**config.mk**
```make
export PLATFORM = ihp-sg13g2
export DESIGN_NAME = regfile_dump
export DESIGN_NICKNAME = d
export VERILOG_FILES = /design/src/rtl/regfile_dump.sv
export SDC_FILE = /design/constraint.sdc
export NUM_CORES = 2
export LEC_CHECK = 0
export BUFFER_PORTS_ARGS = -buffer_cell sg13g2_buf_4
export CORE_AREA = 18 18 449 452
export CTS_CLUSTER_DIAMETER = 150
export DETAILED_ROUTE_END_ITERATION = 7
export DIE_AREA = 0 0 467 470
export PLACE_DENSITY = 0.86
export SYNTH_ARGS = -nofsm -noshare
export SYNTH_HDL_FRONTEND = slang
export SYNTH_SLANG_ARGS = --single-unit
```
**constraint.sdc**
```tcl
create_clock -name clk -period 2.6 [get_ports clk]
set_input_delay 0.13 -clock clk [delete_from_list [all_inputs] [get_ports clk]]
set_output_delay 0.13 -clock clk [all_outputs]
set_load 0.005 [all_outputs]
```
**src/rtl/regfile_dump.sv**
```systemverilog
// ============================================================================
// regfile_dump
// ----------------------------------------------------------------------------
// 32 x 32-bit MIPS general-purpose register file. It has two combinational
// read ports and one write port, plus a dump engine that streams a snapshot
// of registers 0..DUMP_LAST over a valid/ready handshake.
//
// Parameters
//   BYPASS     1: a same-cycle write is forwarded to qa/qb.
//              0: reads return the stored value only.
//   DUMP_LAST  index of the last register streamed by the dump (0..31).
//
// Ports
//   clk         rising-edge clock
//   clrn        asynchronous active-low reset (clears registers and dump FSM)
//   rna, rnb    read register numbers
//   qa, qb      read data (combinational)
//   wn, d, we   write register number, write data and write enable
//   dump_start  starts a dump; only sampled while the engine is idle
//   dump_busy   engine not idle (registered)
//   dump_valid  dump_idx/dump_data hold a beat
//   dump_ready  consumer accepts the current beat
//   dump_idx    register number of the current beat
//   dump_data   snapshot of that register
//   dump_done   one-cycle pulse after the last beat
// ============================================================================
module regfile_dump #(
    parameter bit BYPASS    = 1'b1,
    parameter int DUMP_LAST = 31
) (
    input  logic        clk,
    input  logic        clrn,
    input  logic [4:0]  rna,
    input  logic [4:0]  rnb,
    output logic [31:0] qa,
    output logic [31:0] qb,
    input  logic [4:0]  wn,
    input  logic [31:0] d,
    input  logic        we,
    input  logic        dump_start,
    output logic        dump_busy,
    output logic        dump_valid,
    input  logic        dump_ready,
    output logic [4:0]  dump_idx,
    output logic [31:0] dump_data,
    output logic        dump_done
);

    localparam logic [4:0] LAST_IDX = DUMP_LAST[4:0];

    typedef enum logic [1:0] {
        S_IDLE = 2'd0,
        S_SEND = 2'd1,
        S_DONE = 2'd2
    } state_t;

    // ------------------------------------------------------------------------
    // Register array
    // ------------------------------------------------------------------------
    logic [31:0] regs_q [32];
    logic [31:0] regs_d [32];
    logic        write_hit;

    // Register 0 is hard-wired to zero, so writes to it are dropped here.
    assign write_hit = we && (wn != 5'd0);

    always_comb begin
        regs_d = regs_q;
        if (write_hit) begin
            regs_d[wn] = d;
        end
    end

    always_ff @(posedge clk or negedge clrn) begin
        if (!clrn) begin
            for (int i = 0; i < 32; i++) begin
                regs_q[i] <= '0;
            end
        end else begin
            regs_q <= regs_d;
        end
    end

    // ------------------------------------------------------------------------
    // Read ports
    // ------------------------------------------------------------------------
    always_comb begin
        qa = regs_q[rna];
        qb = regs_q[rnb];
        if (BYPASS && write_hit && (wn == rna)) begin
            qa = d;
        end
        if (BYPASS && write_hit && (wn == rnb)) begin
            qb = d;
        end
        if (rna == 5'd0) begin
            qa = '0;
        end
        if (rnb == 5'd0) begin
            qb = '0;
        end
    end

    // ------------------------------------------------------------------------
    // Dump engine
    // ------------------------------------------------------------------------
    state_t      state_q, state_d;
    logic [4:0]  dump_idx_q, dump_idx_d;
    logic [31:0] dump_data_q, dump_data_d;
    logic        dump_busy_q, dump_busy_d;
    logic [4:0]  idx_inc;

    always_comb begin
        state_d     = state_q;
        dump_idx_d  = dump_idx_q;
        dump_data_d = dump_data_q;
        idx_inc     = dump_idx_q + 5'd1;

        case (state_q)
            S_IDLE: begin
                if (dump_start) begin
                    state_d     = S_SEND;
                    dump_idx_d  = 5'd0;
                    dump_data_d = '0;   // register 0 always reads zero
                end
            end
            S_SEND: begin
                if (dump_ready) begin
                    if (dump_idx_q == LAST_IDX) begin
                        state_d = S_DONE;
                    end else begin
                        dump_idx_d  = idx_inc;
                        // regs_d already carries a write landing on this
                        // edge, so the loaded snapshot sees the new value.
                        dump_data_d = regs_d[idx_inc];
                    end
                end
            end
            S_DONE: begin
                state_d = S_IDLE;
            end
            default: begin
                state_d = S_IDLE;
            end
        endcase

        dump_busy_d = (state_d != S_IDLE);
    end

    always_ff @(posedge clk or negedge clrn) begin
        if (!clrn) begin
            state_q     <= S_IDLE;
            dump_idx_q  <= '0;
            dump_data_q <= '0;
            dump_busy_q <= 1'b0;
        end else begin
            state_q     <= state_d;
            dump_idx_q  <= dump_idx_d;
            dump_data_q <= dump_data_d;
            dump_busy_q <= dump_busy_d;
        end
    end

    assign dump_busy  = dump_busy_q;
    assign dump_valid = (state_q == S_SEND);
    assign dump_done  = (state_q == S_DONE);
    assign dump_idx   = dump_idx_q;
    assign dump_data  = dump_data_q;

endmodule

```
After elaboration in Yosys (flattened, before gate mapping). Cells that the tools add are included.

Bits in registers: 1064. Latch bits: 0. Bits in writable memories: 0. ROM bits: 0. Logic and storage cells: 94. Memories: 0.

Add/subtract/negate cells: 1. Multiply operators: 0. Divide/modulo/power cells: 0. Order comparisons: 5. Eq/ne operators: 8. Shift-type cells: 0. Multiplexer cells: 29. Bitwise operators: 4. Reduce and logical (&&, ||, !) cells: 11.

Operators with widths (count): bitwise mux 1024 bit (1); two-way mux 1024 bit (1); binary-select mux 32 bit (select 5 bit) (3); two-way mux 32 bit (14); demux 32 bit (select 5 bit) (1); case mux 32 bit (2 select lines) (1); >= comparator 6 bit (second input constant) (4); NOT 5 -> 6 bit (4); two-way mux 5 bit (3); == test 5 bit (2); zero test 5 bit (2); case mux 5 bit (2 select lines) (1); < comparator 6 x 1 -> 1 bit (second input constant) (1); two-way mux 2 bit (3); adder 5 x 1 -> 5 bit (second input constant) (1); == test 5 bit (second input constant) (1); nonzero test 5 bit (1); logical AND 1 bit (4); inequality test 2 bit (second input constant) (2); case mux 2 bit (2 select lines) (1); AND reduction 4 bit (1); nonzero test 2 bit (2); == test 2 x 1 -> 1 bit (second input constant) (1); == test 2 bit (second input constant) (1); 2 further kinds (2).

Logic depth before layout (Yosys ltp).
Depth in word-level cells: 13. Mapped depth: 13. Mapped depth without buffers: 10.

Worst setup path before layout. Ideal clock, no wire load.

Path type: input to register. From: input port wn[0]. To: register dump_data_q[13], in the netlist dump_data[13]. Library setup time: 0.119 ns. Data arrival time: 1.390 ns. Data required time: 2.481 ns. Path slack: 1.091 ns. Cell stages on the path: 12. Buffers on the path: 5. Path through: buf_16 nand2b_2 buf_8 buf_16 nor3_2 buf_8 buf_8 mux2_1 mux4_1 a22oi_1 nand3_1 a21o_1.

RTL lines: start, declared (line 37) `input logic [4:0] wn,`; end signal, assigned (line 159) `dump_data_q <= dump_data_d;`; end, declared (line 109) `logic [31:0] dump_data_q, dump_data_d;`.

Worst setup path in the final report.
From: input port wn[3]. To: output port qa[25].

Cells in the longest elaborated chain, start to end: 5. Elaborated cells between the ends (all ways): 6.

RTL lines: nonzero test 5 bit (line 65) `assign write_hit = we && (wn != 5'd0);`; logical AND 1 bit (line 65); logical AND 1 bit (*) (line 90) `if (BYPASS && write_hit && (wn == rna)) begin`; two-way mux 32 bit (*) (line 90); two-way mux 32 bit (*) (line 96) `if (rna == 5'd0) begin`; end, declared (line 35) `output logic [31:0] qa,`.

Every way passes the cells marked *; elsewhere a longest branch is shown, timed or not.

==> impl_metrics.tcl <==
set metrics [dict create \
    setup_viol 0 \
    r2r_setup_slack_ns 0.09 \
    wl_per_cell_um 63.27 \
    end_kind "output pin" \
    r2r_start "dump_idx[1]$_DFFE_PN0P_" \
    nets 6480 \
    violations "fanout limit" \
    antenna_found_initial 3 \
    ys_seq_area_share_pct 41.56 \
    holdPathStages 5 \
    route.metal4.wl_um 71230 \
    tns_ns 0 \
    clockRootBuffer "buf_16" \
    syn_inst 5550 \
    viasPerCell 9.550 \
    reg2reg_to "dump_data[14]$_DFFE_PN0P_" \
    rows 114 \
    port_buffers 155 \
    post_synth_num_cell_types 43 \
    insertion_delay_ns 0.43 \
    start_kind "input port" \
    tapCellCount 0 \
    syn_area_um2 121600 \
    dr_wl_metal3_um 171800 \
    crit_required_ns 2.47 \
    drt-total-wl_um 406800 \
    fanout_violations 1 \
    die_w_um 467 \
    grt_overflow 0 \
    yosys-top-cells-count "mux2_1 (1,040), dfrbpq_1 (1,032), mux4_1 (587), o21ai_1 (470), nor2_1 (313)" \
    wl_metal2_um 150800 \
    io_pins 156 \
    path_max_fanout 7 \
    numCtsBuffers 178 \
    synth_area_leaders "dfrbpq_1 (42%), mux4_1 (18%), mux2_1 (16%), o21ai_1 (3.5%), buf_8 (2.4%)" \
    r2r_cells 8 \
    whs_endpoint "regs_q[679]$_DFF_PN0_" \
    drtIter0Drc 9061 \
    ys_ff_latch 1032 \
    p_leak_nw 4474 \
    h-tree-depth 5 \
    clockBufferDepth 4 \
    fin_cells 6429 \
    drt_pre_antenna_iters 5 \
    post_cts.repair.setup_buffers 0 \
    ant_nets 0 \
    fin_worst_skew_ns 0.01698 \
    hold_viol 0 \
    fmax_mhz 392.7 \
    die_h_um 470 \
    tritoncts "built" \
    yosys.area.top_type_share_pct 41.56 \
    dr_total_vias 61400 \
    ys_warn_count 1 \
    synth_area_per_cell_um2 21.92 \
    drive_above_1_share_pct 10.81 \
    worstHoldPathType "in2reg" \
    grt_max_degree 17 \
    grt_pass1_wl_um 553300 \
    initial_core_util_pct 65.57 \
    max_slew.worst_pin.slew_ns 1.058 \
    rsz0062_at_grt "false" \
    worst_ep_arrival_time_ns 2.42 \
    period_minus_slack_ns 2.546 \
    p_per_area_nw_per_um2 457.4 \
    clock-sinks 1032 \
    drc 0 \
    core_area_um2 185500 \
    die_area_um2 219500 \
    area_growth_pct 9.208 \
    vdd_ir_drop_max_v 0.03673 \
    status "complete, but fails checks" \
    drv_slew 0 \
    synth_fp_nets 5602 \
    slew_headroom_pct 57.80 \
    cap_violations 0 \
    crit_type "in2out" \
    n_fill_cell 6941 \
    ys.flop_type "dfrbpq_1" \
    grt_pass1_vias 56640 \
    grt_use_total_pct 23.04 \
    dp.cells 6213 \
    synth_largest_area_cell "dfrbpq_1" \
    synth_most_common_cell "mux2_1" \
    place_hpwl_um 304800 \
    finalCritPeriodShare_pct 97.93 \
    globalplace.congestion 0.6554 \
    hold_start "wn[4]" \
    path_clk_slew_ns 0.03 \
]
[per-stage QoR]
step                      power (mW)  setup slack, ns  instance area [um2]  hold slack [ns]  util [%]
after CTS                      59.35          0.07129               132800          0.01543     71.58
final                          60.77          0.05378               132900           0.1125     71.60
after floorplan                37.59            1.091               121600           0.2270         -
after detailed placement       44.04          0.07286               124100           0.3028     66.91
after global routing           61.40          0.02042               132800          0.05362     71.60
after global placement         43.51           0.2097               124100           0.2961     66.91
[critical path, stage by stage]
cell	delay [ns]
dlygate4sd3_1	0.36
buf_4	0.12
buf_1	0.15
nor2_1	0.14
nand2_1	0.08
o21ai_1	0.11
nor4_1	0.31
buf_1	0.21
buf_1	0.25
buf_1	0.24
mux2_1	0.22
buf_4	0.09
[registers in the layout, summed over array words and instances (netlist names)]
name / cells
dump_busy: 1
dump_data: 32
dump_idx: 5
regs_q: 992
state_q: 2
[cell families after synthesis]
logic type / share of synthesized area, %
muxes: 34.21
and+or+nand+nor: 8.547
DFF: 41.56
AOI/OAI and AO/OA: 7.473
buffers and inverters: 8.040
xor gates and xnor gates: 0.1671
[report_power, final]
| group | internal [mW] | total [mW] | switching (mW) |
|---|---|---|---|
| clock | 10.0 | 15.3 | 5.30 |
| sequential | 25.7 | 27.9 | 2.16 |
| combinational | 7.33 | 17.6 | 10.2 |
[area by class of cell]
type | instances | area [um2] | share of cell area, %
repair buffers | 1372 | 12340 | 9.290
diodes | 2 | 10.89 | 0.008195
inverters | 88 | 499.0 | 0.3756
multi-input cells | 3756 | 61320 | 46.16
flip-flops and latches | 1032 | 50560 | 38.06
clock buffers | 179 | 8119 | 6.112
[routing by layer]
metal,vias to the layer above,GRT usage (%),share of wire (%)
Metal4,850,8.114,18
Metal1,24020,-,-
Metal3,7250,35.72,42
Metal2,29280,48.14,37
Metal5,-,1.784,3.2
[how the worst max path moves through the flow]
| stage | slack, ns | depth (start not counted) | from | endpoint |
|---|---|---|---|---|
| after floorplan | 1.09 | 12 | wn[0] | dump_data[13]$_DFFE_PN0P_ |
| after global placement | 0.21 | 12 | wn[2] | dump_data[10]$_DFFE_PN0P_ |
| after detailed placement | 0.07 | 12 | wn[2] | dump_data[10]$_DFFE_PN0P_ |
| after CTS | 0.07 | 13 | wn[3] | qb[0] |
| after global routing | 0.02 | 14 | wn[3] | qa[26] |
| final | 0.05 | 12 | wn[3] | qa[25] |
[cell usage in the layout (no fill, tap or decap), types with 15 or more instances in the layout]
cell           Yosys  routed
buf_2            246     207
or2_1             28      28
nand4_1           35      35
a21oi_1          151     151
buf_8            123      16
a21o_1            23      23
nor2_2            15      15
nor2b_1           40      40
nor3_1            76      76
nand2_1          289     289
buf_1            149     917
mux2_2            19      19
dlygate4sd3_1      0      35
mux4_1           587     587
inv_1             85      85
nand3_1           98      98
a221oi_1          81      81
buf_4            130     197
dfrbpq_1        1032    1032
nor3_2            29      29
nor4_1            40      39
a22oi_1          174     174
nor2_1           313     313
nand2b_1         149     149
mux2_1          1040    1040
buf_16            26     179
and2_1            22      22
o21ai_1          470     470
[timing repair]
action	4_1_cts	5_1_grt
gates resized for setup	0	3
hold endpoints to repair	144	1
setup endpoints to repair	0	12
hold buffers	34	1
Note: power is estimated with default switching activity, not from simulation.
